**config.mk**
```make
export PLATFORM = ihp-sg13g2
export DESIGN_NAME = norm_arbiter
export DESIGN_NICKNAME = d
export VERILOG_FILES = /design/src/rtl/norm_arbiter.sv
export SDC_FILE = /design/constraint.sdc
export NUM_CORES = 1
export LEC_CHECK = 0
export BUFFER_PORTS_ARGS = -buffer_cell sg13g2_buf_2
export CORE_AREA = 17 17 148 99
export DETAILED_ROUTE_END_ITERATION = 6
export DIE_AREA = 0 0 165 116
export GPL_TIMING_DRIVEN = 0
export PLACE_DENSITY_LB_ADDON = 0.2
export SLEW_MARGIN = 10
export SYNTH_ARGS = -nofsm -noshare
export SYNTH_HDL_FRONTEND = slang
export SYNTH_SLANG_ARGS = --single-unit
```
**constraint.sdc**
```tcl
create_clock -name clk -period 0.9 [get_ports clk]
set_input_delay 0.045 -clock clk [delete_from_list [all_inputs] [get_ports clk]]
set_output_delay 0.045 -clock clk [all_outputs]
set_load 0.01 [all_outputs]
```
**src/rtl/norm_arbiter.sv**
```systemverilog
// Arbitrates NUM_REQ operand sources onto one shared normalizer.
// Two-stage pipeline; NORM_ARB_ROUND_ROBIN_EN selects round-robin.
module norm_arbiter #(
  parameter  int DATA_WIDTH = 16,
  parameter  int TAG_WIDTH  = 2,
  localparam int NUM_REQ    = 2**TAG_WIDTH,
  localparam int UW         = DATA_WIDTH + 1,
  localparam int RW         = DATA_WIDTH - 1
) (
  input  logic                 clk,
  input  logic                 rst,
  input  logic [NUM_REQ-1:0]   req_valid,
  input  logic [NUM_REQ*UW-1:0] req_data,
  output logic [NUM_REQ-1:0]   req_ready,
  output logic [UW-1:0]        norm_unnorm,
  input  logic [RW-1:0]        norm_result,
  output logic                 out_valid,
  input  logic                 out_ready,
  output logic [RW-1:0]        out_data,
  output logic [TAG_WIDTH-1:0] out_tag,
  output logic                 busy
);

  logic                 s1_valid_q, s1_valid_d;
  logic [UW-1:0]        s1_data_q, s1_data_d;
  logic [TAG_WIDTH-1:0] s1_tag_q, s1_tag_d;
  logic                 s2_valid_q, s2_valid_d;
  logic [RW-1:0]        s2_data_q, s2_data_d;
  logic [TAG_WIDTH-1:0] s2_tag_q, s2_tag_d;

  logic                 grant_any;
  logic [TAG_WIDTH-1:0] grant_idx;
  logic [NUM_REQ-1:0]   grant;
  logic                 s1_load;
  logic                 s2_load;
  logic                 accept;
  logic [UW-1:0]        sel_data;

`ifdef NORM_ARB_ROUND_ROBIN_EN
  logic [TAG_WIDTH-1:0] ptr_q, ptr_d;
  logic [TAG_WIDTH-1:0] idx;

  // Search valid requesters starting at the pointer, wrapping
  always_comb begin
    grant_any = 1'b0;
    grant_idx = '0;
    idx       = '0;
    for (int k = 0; k < NUM_REQ; k++) begin
      idx = ptr_q + TAG_WIDTH'(k);
      if (!grant_any && req_valid[idx]) begin
        grant_any = 1'b1;
        grant_idx = idx;
      end
    end
  end

  // Pointer moves past the winner only when it is accepted
  always_comb begin
    ptr_d = ptr_q;
    if (accept) begin
      ptr_d = grant_idx + TAG_WIDTH'(1);
    end
  end

  // Pointer register
  always_ff @(posedge clk) begin
    if (rst) begin
      ptr_q <= '0;
    end else begin
      ptr_q <= ptr_d;
    end
  end
`else
  // Fixed priority: lowest valid index wins
  always_comb begin
    grant_any = 1'b0;
    grant_idx = '0;
    for (int k = 0; k < NUM_REQ; k++) begin
      if (!grant_any && req_valid[k]) begin
        grant_any = 1'b1;
        grant_idx = TAG_WIDTH'(k);
      end
    end
  end
`endif

  assign grant = grant_any ?
                 (NUM_REQ'(1) << grant_idx) : '0;

  assign s2_load = s1_valid_q &&
                   (!s2_valid_q || out_ready);
  assign s1_load = !s1_valid_q || s2_load;
  assign accept  = grant_any && s1_load && !rst;

  assign req_ready = accept ? grant : '0;
  assign sel_data  = req_data[grant_idx*UW +: UW];

  // Stage advance; S1 operand cleared when empty
  always_comb begin
    s1_valid_d = s1_valid_q;
    s1_data_d  = s1_data_q;
    s1_tag_d   = s1_tag_q;
    s2_valid_d = s2_valid_q;
    s2_data_d  = s2_data_q;
    s2_tag_d   = s2_tag_q;
    if (s1_load) begin
      s1_valid_d = accept;
      s1_data_d  = accept ? sel_data : '0;
      s1_tag_d   = accept ? grant_idx : '0;
    end
    if (s2_load) begin
      s2_valid_d = 1'b1;
      s2_data_d  = norm_result;
      s2_tag_d   = s1_tag_q;
    end else if (out_ready) begin
      s2_valid_d = 1'b0;
    end
  end

  // Pipeline registers
  always_ff @(posedge clk) begin
    if (rst) begin
      s1_valid_q <= 1'b0;
      s1_data_q  <= '0;
      s1_tag_q   <= '0;
      s2_valid_q <= 1'b0;
      s2_data_q  <= '0;
      s2_tag_q   <= '0;
    end else begin
      s1_valid_q <= s1_valid_d;
      s1_data_q  <= s1_data_d;
      s1_tag_q   <= s1_tag_d;
      s2_valid_q <= s2_valid_d;
      s2_data_q  <= s2_data_d;
      s2_tag_q   <= s2_tag_d;
    end
  end

  assign norm_unnorm = s1_data_q;
  assign out_valid   = s2_valid_q;
  assign out_data    = s2_data_q;
  assign out_tag     = s2_tag_q;
  assign busy        = s1_valid_q | s2_valid_q;

endmodule

```
**ihp-sg13g2_excerpts/config.mk**
```make
# From ihp-sg13g2/config.mk (excerpt)
# A value set with ?= is a default, which the design's own settings replace.
export DONT_USE_CELLS += \
sg13g2_lgcp_1 \
sg13g2_sighold \
sg13g2_slgcp_1 \
sg13g2_dfrbp_2
export IO_PLACER_V ?= Metal2
export IO_PLACER_H ?= Metal3
export CORE_MARGIN ?= 17.5
export PLACE_DENSITY ?= 0.65
export MIN_ROUTING_LAYER    ?= Metal2
export MAX_ROUTING_LAYER    ?= Metal5
```
**ihp-sg13g2_excerpts/tech.lef**
```lef
# From ihp-sg13g2/lef/sg13g2_tech.lef (excerpt)
LAYER Metal2
  TYPE ROUTING ;
  DIRECTION VERTICAL ;
  PITCH 0.48 ;
  WIDTH 0.20 ;
END Metal2
LAYER Metal3
  TYPE ROUTING ;
  DIRECTION HORIZONTAL ;
  PITCH 0.42 ;
  WIDTH 0.20 ;
END Metal3
LAYER Metal4
  TYPE ROUTING ;
  DIRECTION VERTICAL ;
  PITCH 0.48 ;
  WIDTH 0.20 ;
END Metal4
LAYER Metal5
  TYPE ROUTING ;
  DIRECTION HORIZONTAL ;
  PITCH 0.42 ;
  WIDTH 0.20 ;
END Metal5
# From ihp-sg13g2/lef/sg13g2_stdcell.lef (excerpt)
SITE CoreSite
  CLASS CORE ;
  SIZE 0.48 BY 3.78 ;
END CoreSite
```
**ihp-sg13g2_excerpts/setRC.tcl**
```tcl
# From ihp-sg13g2/setRC.tcl (excerpt)
# Resistance in kohm and capacitance in pF, per um of wire. Final timing uses extracted values instead.
set_layer_rc -layer Metal2 -resistance 2.53519E-03 -capacitance 1.69121E-04
set_layer_rc -layer Metal3 -resistance 1.54329E-03 -capacitance 1.82832E-04
set_layer_rc -layer Metal4 -resistance 6.31424E-04 -capacitance 1.66454E-04
set_layer_rc -layer Metal5 -resistance 6.84051E-04 -capacitance 8.57431E-05
set_wire_rc -signal -resistance 2.07259E-03 -capacitance 1.73072E-04
set_wire_rc -clock -resistance 2.48603E-03 -capacitance 1.44812E-04
```
**ihp-sg13g2_excerpts/cells.lib**
```liberty
/* Excerpt of the cell library that the flow read, with its values unchanged. It holds, for a
   selection of cell families, the type with the most instances after synthesis (run 1). It also
   covers part of the worst setup path after synthesis (run 1). Delay tables are given for some arcs
   of that path, cut to the rows and columns near its slews and loads. Where several tables fit an
   arc's edges, the slowest sets its delay; tables that set no delay on this path are left out.
   Everything else is left out. */
/* ihp-sg13g2/lib/sg13g2_stdcell_typ_1p20V_25C.lib */
library (sg13g2_stdcell_typ_1p20V_25C) {
  delay_model : table_lookup;
  capacitive_load_unit (1,pf);
  leakage_power_unit : "1pW";
  time_unit : "1ns";
  voltage_unit : "1V";
  nom_temperature : 25;
  nom_voltage : 1.2;
  operating_conditions (sg13g2_stdcell_typ_1p20V_25C) {
    process : 1;
    temperature : 25;
    voltage : 1.2;
  }
  lu_table_template (TIMING_DELAY_7x7ds1) {
    variable_1 : input_net_transition;
    variable_2 : total_output_net_capacitance;
  }
  cell (sg13g2_a21oi_1) {
    area : 9.072;
    cell_leakage_power : 114.477;
    pin (Y) {
      direction : "output";
      function : "!((A1*A2)+B1)";
      max_capacitance : 0.3;
      timing () {
        related_pin : "A2";
        timing_sense : negative_unate;
        timing_type : combinational;
        cell_rise (TIMING_DELAY_7x7ds1) {
          index_1 ("0.0186, 0.0966");
          index_2 ("0.001, 0.0234");
          values ( \
            "0.0549455, 0.186451", \
            "0.0831245, 0.219637" \
          );
        }
      }
    }
    pin (A1) {
      direction : "input";
      capacitance : 0.00301392;
    }
    pin (A2) {
      direction : "input";
      capacitance : 0.00304949;
    }
    pin (B1) {
      direction : "input";
      capacitance : 0.00287829;
    }
  }
  cell (sg13g2_and3_1) {
    area : 12.7008;
    pin (X) {
      direction : "output";
      function : "(A*B*C)";
      max_capacitance : 0.3;
      timing () {
        related_pin : "A";
        timing_sense : positive_unate;
        timing_type : combinational;
        cell_rise (TIMING_DELAY_7x7ds1) {
          index_1 ("0.0186, 0.0966");
          index_2 ("0.001, 0.0234, 0.039");
          values ( \
            "0.0899004, 0.165508, 0.209471", \
            "0.1217, 0.197818, 0.242069" \
          );
        }
      }
    }
    pin (A) {
      direction : "input";
      capacitance : 0.00253572;
    }
    pin (B) {
      direction : "input";
      capacitance : 0.00251441;
    }
    pin (C) {
      direction : "input";
      capacitance : 0.00252248;
    }
  }
  cell (sg13g2_buf_2) {
    area : 9.072;
    cell_leakage_power : 181.545;
    pin (X) {
      direction : "output";
      function : "A";
      max_capacitance : 0.6;
    }
    pin (A) {
      direction : "input";
      capacitance : 0.00261926;
    }
  }
  cell (sg13g2_buf_8) {
    area : 23.5872;
    pin (X) {
      direction : "output";
      function : "A";
      max_capacitance : 2.4;
      timing () {
        related_pin : "A";
        timing_sense : positive_unate;
        timing_type : combinational;
        cell_rise (TIMING_DELAY_7x7ds1) {
          index_1 ("0.0186, 0.0966, 0.174");
          index_2 ("0.001, 0.1872");
          values ( \
            "0.0558704, 0.128711", \
            "0.0936785, 0.167695", \
            "0.118276, 0.194256" \
          );
        }
      }
    }
    pin (A) {
      direction : "input";
      capacitance : 0.00856578;
    }
  }
  cell (sg13g2_dfrbpq_1) {
    area : 48.9888;
    cell_leakage_power : 510.516;
    pin (Q) {
      direction : "output";
      function : "IQ";
      max_capacitance : 0.3;
      timing () {
        related_pin : "CLK";
        timing_sense : non_unate;
        timing_type : rising_edge;
        cell_fall (TIMING_DELAY_7x7ds1) {
          index_1 ("0.0186, 0.0966, 0.174");
          index_2 ("0.001, 0.0234");
          values ( \
            "0.154285, 0.209118", \
            "0.191894, 0.246853", \
            "0.217177, 0.272107" \
          );
        }
      }
    }
    pin (CLK) {
      direction : "input";
      capacitance : 0.00276968;
    }
    pin (D) {
      direction : "input";
      capacitance : 0.00141962;
    }
    pin (RESET_B) {
      direction : "input";
      capacitance : 0.00508666;
    }
    ff (IQ,IQN) {
      clear : "RESET_B'";
      clocked_on : "CLK";
      next_state : "D";
    }
  }
  cell (sg13g2_nand2_1) {
    area : 7.2576;
    cell_leakage_power : 81.2456;
    pin (Y) {
      direction : "output";
      function : "!(A*B)";
      max_capacitance : 0.3;
    }
    pin (A) {
      direction : "input";
      capacitance : 0.00288593;
    }
    pin (B) {
      direction : "input";
      capacitance : 0.00297812;
    }
  }
  cell (sg13g2_o21ai_1) {
    area : 9.072;
    cell_leakage_power : 126.64;
    pin (Y) {
      direction : "output";
      function : "!((A1+A2)*B1)";
      max_capacitance : 0.3;
      timing () {
        related_pin : "B1";
        timing_sense : negative_unate;
        timing_type : combinational;
        when : "(!A1 * A2)";
        cell_fall (TIMING_DELAY_7x7ds1) {
          index_1 ("0.0186, 0.0966, 0.174");
          index_2 ("0.001, 0.0234, 0.039");
          values ( \
            "0.0305325, 0.125421, 0.189685", \
            "0.0513187, 0.164905, 0.230136", \
            "0.0623565, 0.198658, 0.268314" \
          );
        }
      }
    }
    pin (A1) {
      direction : "input";
      capacitance : 0.00337155;
    }
    pin (A2) {
      direction : "input";
      capacitance : 0.0033406;
    }
    pin (B1) {
      direction : "input";
      capacitance : 0.00320963;
    }
  }
}
```
# After elaboration in Yosys (flattened, before gate mapping)
# Index checks and enable logic that the tools add are counted.
# totals
register_bits,38
in_bits,90
# op_classes
mul,1
shift,2
mux,13
bitwise_logic,1
reduce_logical,15
# ops
operator,n
indexed part select 68 x 8 -> 17 bit,1
two-way mux 17 bit,1
two-way mux 4 bit,2
multiplier 2 x 5 -> 7 bit (second input constant),1
two-way mux 1 bit,7
logical AND 1 bit,6
logical NOT 1 bit,6
two-way mux 2 bit,3
<< shifter 1 x 2 -> 4 bit (first input constant),1
logical OR 1 bit,2
nonzero test 2 bit,1
bitwise OR 1 bit,1

# Logic depth before layout (Yosys ltp)
# Gate-level depths: netlist (run 1).
# depth
ltp_word,13
ltp_mapped,7

# Least setup slack after synthesis (run 1)
# No wires, ideal clock.
# synth_timing
kind,register to register
start,"register s2_valid_q, in the netlist out_valid"
end,"register s1_data_q[0], in the netlist norm_unnorm[0]"
arrival_ps,753
required_ps,776
slack_ps,23
path_stages_with_launch,8
path_buffers,3
synth_period_minus_slack_ps,877
cell_sequence,dfrbpq_1 -> nand3b_1 -> buf_4 -> and3_1 -> buf_8 -> buf_16 -> o21ai_1 -> a21oi_1
# synth_between
elab_chain_cells,7
# synth_lines
item,line,text
start: declaration,27,"logic s2_valid_q, s2_valid_d;"
start signal: assignment,133,s2_valid_q <= s2_valid_d;
logical NOT 1 bit (*),91,(!s2_valid_q || out_ready);
logical OR 1 bit (*),91,
logical AND 1 bit (*),90,assign s2_load = s1_valid_q &&
logical OR 1 bit (*),92,assign s1_load = !s1_valid_q || s2_load;
logical AND 1 bit (2 in series),93,assign accept = grant_any && s1_load && !rst;
two-way mux 17 bit,108,s1_data_d = accept ? sel_data : '0;
end signal: assignment,131,s1_data_q <= s1_data_d;
end: declaration,25,"logic [UW-1:0] s1_data_q, s1_data_d;"
# Every way passes the cells marked *; elsewhere a longest branch is shown, timed or not.
# A chain may end at the register's enable or synchronous reset.

# Worst setup path in the final report (run 1)
# layout_timing
start,"register s2_valid_q, in the netlist out_valid"
end,"register s1_data_q[15], in the netlist norm_unnorm[15]"
# The elaborated chain is that of the path after synthesis.

# The excerpt's cells in the synthesized netlist (run 1)
# synth_cell_usage
cell_type,n,area_um2
nand2_1,53,384.7
a21oi_1,52,471.7
o21ai_1,51,462.7
dfrbpq_1,38,1861.6
buf_2,13,117.9
buf_8,3,70.8
and3_1,3,38.1
types not in the excerpt (20),101,1034.2
total,314,4441.7

# Cell delays on the worst setup path before layout (run 1)
# No wires, ideal clock.
# synth_path_start
kind,register to register
launch_clk_at_ns,0.0000
# synth_path_arcs
cell_type,arc,edges,input_slew_ns,fanout,load_cap_pF,arc_delay_ns,out_arrival_ns
dfrbpq_1,CLK -> Q,rise -> fall,0.0000,4,0.0182,0.1875,0.1875
nand3b_1,C -> Y,fall -> rise,0.0640,1,0.0039,0.0585,0.2461
buf_4,A -> X,rise -> rise,0.0453,10,0.0326,0.1111,0.3572
and3_1,A -> X,rise -> rise,0.0500,1,0.0087,0.1288,0.4860
buf_8,A -> X,rise -> rise,0.0542,9,0.0437,0.0900,0.5759
buf_16,A -> X,rise -> rise,0.0365,10,0.0326,0.0709,0.6468
o21ai_1,B1 -> Y,rise -> fall,0.0229,1,0.0030,0.0403,0.6871
a21oi_1,A2 -> Y,fall -> rise,0.0421,1,0.0014,0.0659,0.7529
# synth_capture
arrival_ns,0.7529
required_ns,0.7763
slack_ns,0.0234

==> results.py, run 1 <==
metrics = {
    "run_status": {
        "status": "complete, but fails checks",
        "violations": "negative setup slack",
    },
    "hold_path": {
        "hp-class": "primary input to register",
    },
    "detailed_routing": {
        "via_per_inst": 5.367,
        "drtIter0Drc": 240,
        "metal3_length_mm": 6.653,
        "final_antenna_net_count": 0,
        "wl_metal2_mm": 7.604,
        "wl_mm": 14.51,
        "vias": 2995,
        "detail_route.wl_per_cell_um": 26.01,
        "drt_pass1_iterations": 4,
        "wl_metal4_um": 256,
        "drc": 0,
    },
    "setup_path": {
        "r2r-end": "norm_unnorm[15]",
        "crit_path_end_kind": "register",
        "rrSetupSlack_ns": -0.26,
        "critPathKind": "register to register",
        "cp_max_fo": 8,
        "arrival_ns": 1.25,
        "r2r_start": "out_valid",
        "worstSetupStartpoint": "out_valid",
        "reg2reg_depth": 8,
        "critPathCapture": "norm_unnorm[15]",
        "cp.required_ns": 0.98,
        "critPathLaunchType": "register",
    },
    "global_route": {
        "grt_pass1_wl_mm": 21.44,
        "grt_pass1_vias": 3168,
        "antenna_found_initial": 0,
        "grt_usage": 0.09873,
        "grt_max_degree": 9,
        "overflow": 0,
    },
    "floorplanning": {
        "n_tap_cell": 0,
        "io_pins": 130,
        "die_y_um": 116,
        "die_w_um": 165,
        "rows": 21,
        "die-area_mm2": 0.01914,
        "core_mm2": 0.01036,
        "initial_core_util": 0.4286,
    },
    "cells_and_area": {
        "instances_no_fill": 558,
        "finish.net_count": 648,
        "fill_cells": 527,
        "drive_gt1_frac": 0.3978,
        "n_antenna_cell": 0,
        "areaGrowthSynthToFinish_pct": 64.34,
        "design_area_mm2": 0.007299,
    },
    "yosys": {
        "synth.largest_area_cell": "dfrbpq_1",
        "synthTopCellsByArea": "dfrbpq_1, a21oi_1, o21ai_1",
        "synthTopCellsByCount": "nand2_1, a21oi_1, o21ai_1",
        "yosys_warnings": 1,
        "avgSynthCellArea_um2": 14.15,
        "synth.top_cell.area_share": 0.4191,
        "syn_area_mm2": 0.004442,
        "synthDistinctLibCells": 27,
        "syn_inst": 314,
        "seq_area_frac_synth": 0.4191,
        "ys_ff_latch": 38,
        "yosysMostFrequentCell": "nand2_1",
        "ys.flop_type": "dfrbpq_1",
    },
    "cts": {
        "cts_sinks": 38,
        "clkLatencyLatePin_ns": 0.22,
        "clk_path_buf_depth": 2,
        "numCtsBuffers": 9,
        "h-tree-depth": 3,
        "cts_root_buffer": "buf_4",
        "cts_tree": "done",
        "clk_pin_slew_ns": 0.04,
    },
    "sta": {
        "finalSetupViolCount": 32,
        "fin_crit_sh": 1.292,
        "fin_ws_ns": -0.2631,
        "clock_skew_ns": 0.004032,
        "finalHoldViolations": 0,
        "max_freq_mhz": 859.8,
        "rsz0062_at_grt": "yes",
        "slew_viol_final": 0,
        "fanout_violations": 0,
        "max_slew.worst_pin.slew_ns": 0.2489,
        "fin_crit_ns": 1.163,
        "max-slew-margin-rel": 0.9007,
    },
    "placement": {
        "hpwl_mm": 11.13,
        "port_buffers": 127,
        "dp.cells": 505,
        "place_congestion": 0.5720,
        "placed_area_mm2": 0.006058,
    },
    "flow_run": {
        "cap_violations": 0,
    },
    "pwr": {
        "ir_worst_vdd_mv": 18.02,
        "p_per_area_mw_per_mm2": 561.0,
        "power_leakage_nw": 251.4,
    },
}
-- through the flow --
stage	setup TNS, ns	setup WS (ns)	hold WS (ns)	utilization	total power [W]
final	-4.277	-0.2631	0.01925	0.7043	0.004095
after detailed placement	-13.34	-0.8146	0.1729	0.5846	0.003131
after global routing	-6.196	-0.3003	0.01490	0.7043	0.004253
after global placement	-2.350	-0.1384	0.1710	0.5657	0.003086
after floorplan	0	0.02341	0.1508	-	0.002796
after CTS	-4.511	-0.2300	0.00008711	0.6840	0.004056
-- state kept, by name, summed over array words and instances, names as in the netlist --
| name | cells |
|---|---|
| norm_unnorm | 17 |
| out_tag | 2 |
| out_data | 15 |
| s1_valid_q | 1 |
| s1_tag_q | 2 |
| out_valid | 1 |
-- layout by cell type (no fill, tap or decap), types with 2 or more instances in the layout --
cell / n
nand2_1: 33
tiehi: 38
nand2_2: 21
nand3_1: 9
inv_2: 3
a21oi_2: 14
o21ai_1: 51
and3_1: 2
buf_16: 9
buf_1: 42
buf_2: 141
nand2b_1: 40
dfrbpq_1: 36
inv_1: 2
a221oi_1: 13
dlygate4sd3_1: 16
or3_1: 4
nor2_2: 2
or2_1: 3
dfrbpq_2: 2
a21oi_1: 38
nor3_1: 4
nor3_2: 2
nor2_1: 2
buf_8: 12
buf_4: 13
-- routing by layer --
layer | track usage | vias to the layer above | part of all wire
Metal1 | - | 1573 | -
Metal2 | 0.2327 | 1367 | 0.52
Metal4 | 0 | 0 | 0.018
Metal3 | 0.1681 | 55 | 0.46
Metal5 | 0 | - | 0
-- layout make-up --
cell class / count / area (um2) / share of cell area
Multi-Input combinational cell: 244 / 2400 / 0.3289
Timing Repair Buffer: 198 / 2192 / 0.3003
Sequential cell: 38 / 1865 / 0.2555
Buffer: 26 / 402.8 / 0.05518
Tie cell: 38 / 275.8 / 0.03778
Clock buffer: 9 / 130.6 / 0.01790
Inverter: 3 / 21.77 / 0.002983
Clock inverter: 2 / 10.89 / 0.001491
-- power breakdown --
group / internal [W] / switching, W
clock: 0.000373 / 0.000388
sequential: 0.00241 / 0.0000388
combinational: 0.000477 / 0.000410
total: 0.00326 / 0.000836
-- worst min path at each step --
| stage | slack, ns | start | cells past startpoint | endpoint |
|---|---|---|---|---|
| 2_1_floorplan | 0.15 | norm_result[0] | 2 | out_data[0] |
| 3_3_place_gp | 0.17 | rst | 2 | out_tag[1] |
| 3_5_place_dp | 0.17 | rst | 2 | out_tag[1] |
| 4_1_cts | 0.00009 | norm_result[7] | 3 | out_data[7] |
| 5_1_grt | 0.01 | rst | 4 | norm_unnorm[4] |
| 6_report | 0.02 | rst | 4 | norm_unnorm[3] |
-- cells by family (layout without fill, tap and decap cells) --
kind of cell	count (synthesis)	after routing	share of synthesized area
flip-flops	38	38	0.4191
other	1	38	0.001634
AND/OR/NAND/NOR	128	128	0.2480
buffers and inverters	31	238	0.07843
AO/OA/AOI/OAI	116	116	0.2529
-- repair_timing --
action	4_1_cts	5_1_grt
setup endpoints to repair	34	41
setup buffers	23	5
hold buffers	14	2
hold endpoints to repair	14	2
pin swaps	34	4
resized for setup	78	22
-- worst max-delay path, cell delays in order, from the launching register on --
cell,delay [ns]
dfrbpq_2,0.20
nand3b_1,0.16
buf_8,0.13
and3_2,0.11
buf_16,0.08
buf_16,0.07
buf_16,0.07
o21ai_1,0.09
a21oi_2,0.12
(Power assumes the default switching activity.)
==> inputs of run 2 (changes only) <==
--- a/config.mk
+++ b/config.mk
@@ -11,6 +11,7 @@
 export DIE_AREA = 0 0 165 116
 export GPL_TIMING_DRIVEN = 0
 export PLACE_DENSITY_LB_ADDON = 0.2
+export SKIP_CTS_REPAIR_TIMING = 1
 export SLEW_MARGIN = 10
 export SYNTH_ARGS = -nofsm -noshare
 export SYNTH_HDL_FRONTEND = slang
==> results.py, run 2 (synthesis results as in run 1) <==
metrics = {
    "floorplanning": {
        "die-area_mm2": 0.01914,
        "io_pins": 130,
        "n_tap_cell": 0,
        "core_mm2": 0.01036,
        "die_y_um": 116,
        "die_w_um": 165,
        "rows": 21,
        "initial_core_util": 0.4286,
    },
    "cells_and_area": {
        "design_area_mm2": 0.007091,
        "areaGrowthSynthToFinish_pct": 59.64,
        "regArea_mm2": 0.001865,
        "n_antenna_cell": 0,
        "layout_commonest_cell": "buf_2",
        "final_cell_mix": "buf_2, o21ai_1, a21oi_1",
        "largest_reg_flops": 17,
        "drive_gt1_frac": 0.3730,
        "fill_cells": 559,
        "multi_input_area_mm2": 0.002350,
        "finish.net_count": 645,
        "instances_no_fill": 555,
    },
    "cts": {
        "numCtsBuffers": 9,
        "h-tree-depth": 3,
        "cts_root_buffer": "buf_4",
        "clkLatencyLatePin_ns": 0.22,
        "clk_pin_slew_ns": 0.04,
        "clk_path_buf_depth": 2,
        "cts_tree": "done",
        "cts_sinks": 38,
    },
    "setup_path": {
        "critical_path_buf_inv_count": 4,
        "arrival_ns": 1.24,
        "cp_max_fo": 8,
        "path_delay_family": "buffers and inverters",
        "critPathLaunchType": "register",
        "cpMaxStageDelayCell": "dfrbpq_2",
        "max_stage_delay_ns": 0.21,
        "crit_path_end_kind": "register",
        "critPathKind": "register to register",
        "path_cells": "nand3b_1, buf_8, and3_2, buf_16, buf_16, buf_16, o21ai_1, a21oi_1",
        "crit_top_cell": "buf_16",
        "cp.required_ns": 0.99,
    },
    "sta": {
        "slew_viol_final": 0,
        "rsz0062_at_grt": "yes",
        "clock_skew_ns": 0.003011,
        "max_slew.worst_pin.slew_ns": 0.2287,
        "finalHoldViolations": 0,
        "max-slew-margin-rel": 0.9088,
        "finalSetupViolCount": 31,
        "tns_ns": -4.386,
        "fanout_violations": 0,
        "fin_crit_sh": 1.285,
        "max_freq_mhz": 864.6,
        "fin_crit_ns": 1.157,
        "fin_ws_ns": -0.2566,
    },
    "placement": {
        "place_ws_ns": -0.8146,
        "hpwl_mm": 11.13,
        "port_buffers": 127,
        "dp.cells": 505,
        "place_congestion": 0.5720,
        "placed_area_mm2": 0.006058,
    },
    "detailed_routing": {
        "detail_route.wl_per_cell_um": 25.18,
        "via_per_inst": 5.375,
        "vias": 2983,
        "drc": 0,
        "drt_pass1_iterations": 4,
        "final_antenna_net_count": 0,
        "wl_mm": 13.98,
        "drtIter0Drc": 189,
    },
    "global_route": {
        "grt_pass1_vias": 2953,
        "busiest_layer": "Metal2",
        "antenna_found_initial": 0,
        "grt_use_metal3": 0.1617,
        "grt_pass1_wl_mm": 19.84,
        "grt_max_degree": 9,
        "grt_util_metal4": 0,
        "grt_usage": 0.09131,
        "overflow": 0,
        "grt_util_metal2": 0.2073,
    },
    "pwr": {
        "p_per_area_mw_per_mm2": 570.9,
        "ir_worst_vdd_mv": 16.42,
        "power_leakage_nw": 255.1,
        "p_total_w": 0.004048,
    },
    "flow_run": {
        "cap_violations": 0,
    },
    "run_status": {
        "status": "complete, but fails checks",
        "violations": "negative setup slack",
    },
    "hold_path": {
        "hp-class": "primary input to register",
    },
}
-- run 2: cell types whose count changed in the layout (fill, tap and decap cells not counted) --
cell	previous run	this run
inv_2	3	2
nand2_2	21	16
buf_16	9	6
buf_8	12	11
buf_4	13	12
a21oi_2	14	8
buf_2	141	143
inv_1	2	3
nand2_1	33	38
a21oi_1	38	44
-- run 2: worst paths after layout --
| path | start | end | slack [ns] | depth (start not counted) |
|---|---|---|---|---|
| max | s1_valid_q | norm_unnorm[15] | -0.26 | 8 |
| min reg2reg | out_data[8] | out_data[8] | 0.29 | 2 |
| max reg2reg | s1_valid_q | norm_unnorm[15] | -0.26 | 8 |
| min | rst | norm_unnorm[3] | 0.02 | 4 |
-- run 2: worst min-delay path, cell delays in order --
cell,delay [ns]
buf_8,0.06
inv_2,0.03
o21ai_1,0.04
a21oi_1,0.03
-- run 2: layer usage --
metal   up-vias  wire length, um
Metal1     1567                -
Metal2     1350             7195
Metal3       66             6503
Metal4        0              277
Metal5        -                0
-- run 2: cell type report --
type / count / share of cell area
flip-flops and latches: 38 / 0.2630
plain buffers: 26 / 0.04964
tie cells: 38 / 0.03889
repair buffers: 195 / 0.2943
multi-input cells: 244 / 0.3314
clock inverters: 2 / 0.001535
inverters: 3 / 0.002815
clock buffers: 9 / 0.01842
-- run 2: per-stage QoR --
stage	hold WS (ns)	util
2_1_floorplan	0.1508	-
3_3_place_gp	0.1710	0.5657
3_5_place_dp	0.1729	0.5846
4_1_cts	-0.06137	0.5982
5_1_grt	0.01653	0.6842
6_report	0.01780	0.6842
-- run 2: where the power goes --
group	switching [W]	total [W]	internal, W
registers	0.0000381	0.00245	0.00241
clock network	0.000385	0.000758	0.000373
logic	0.000391	0.000843	0.000451
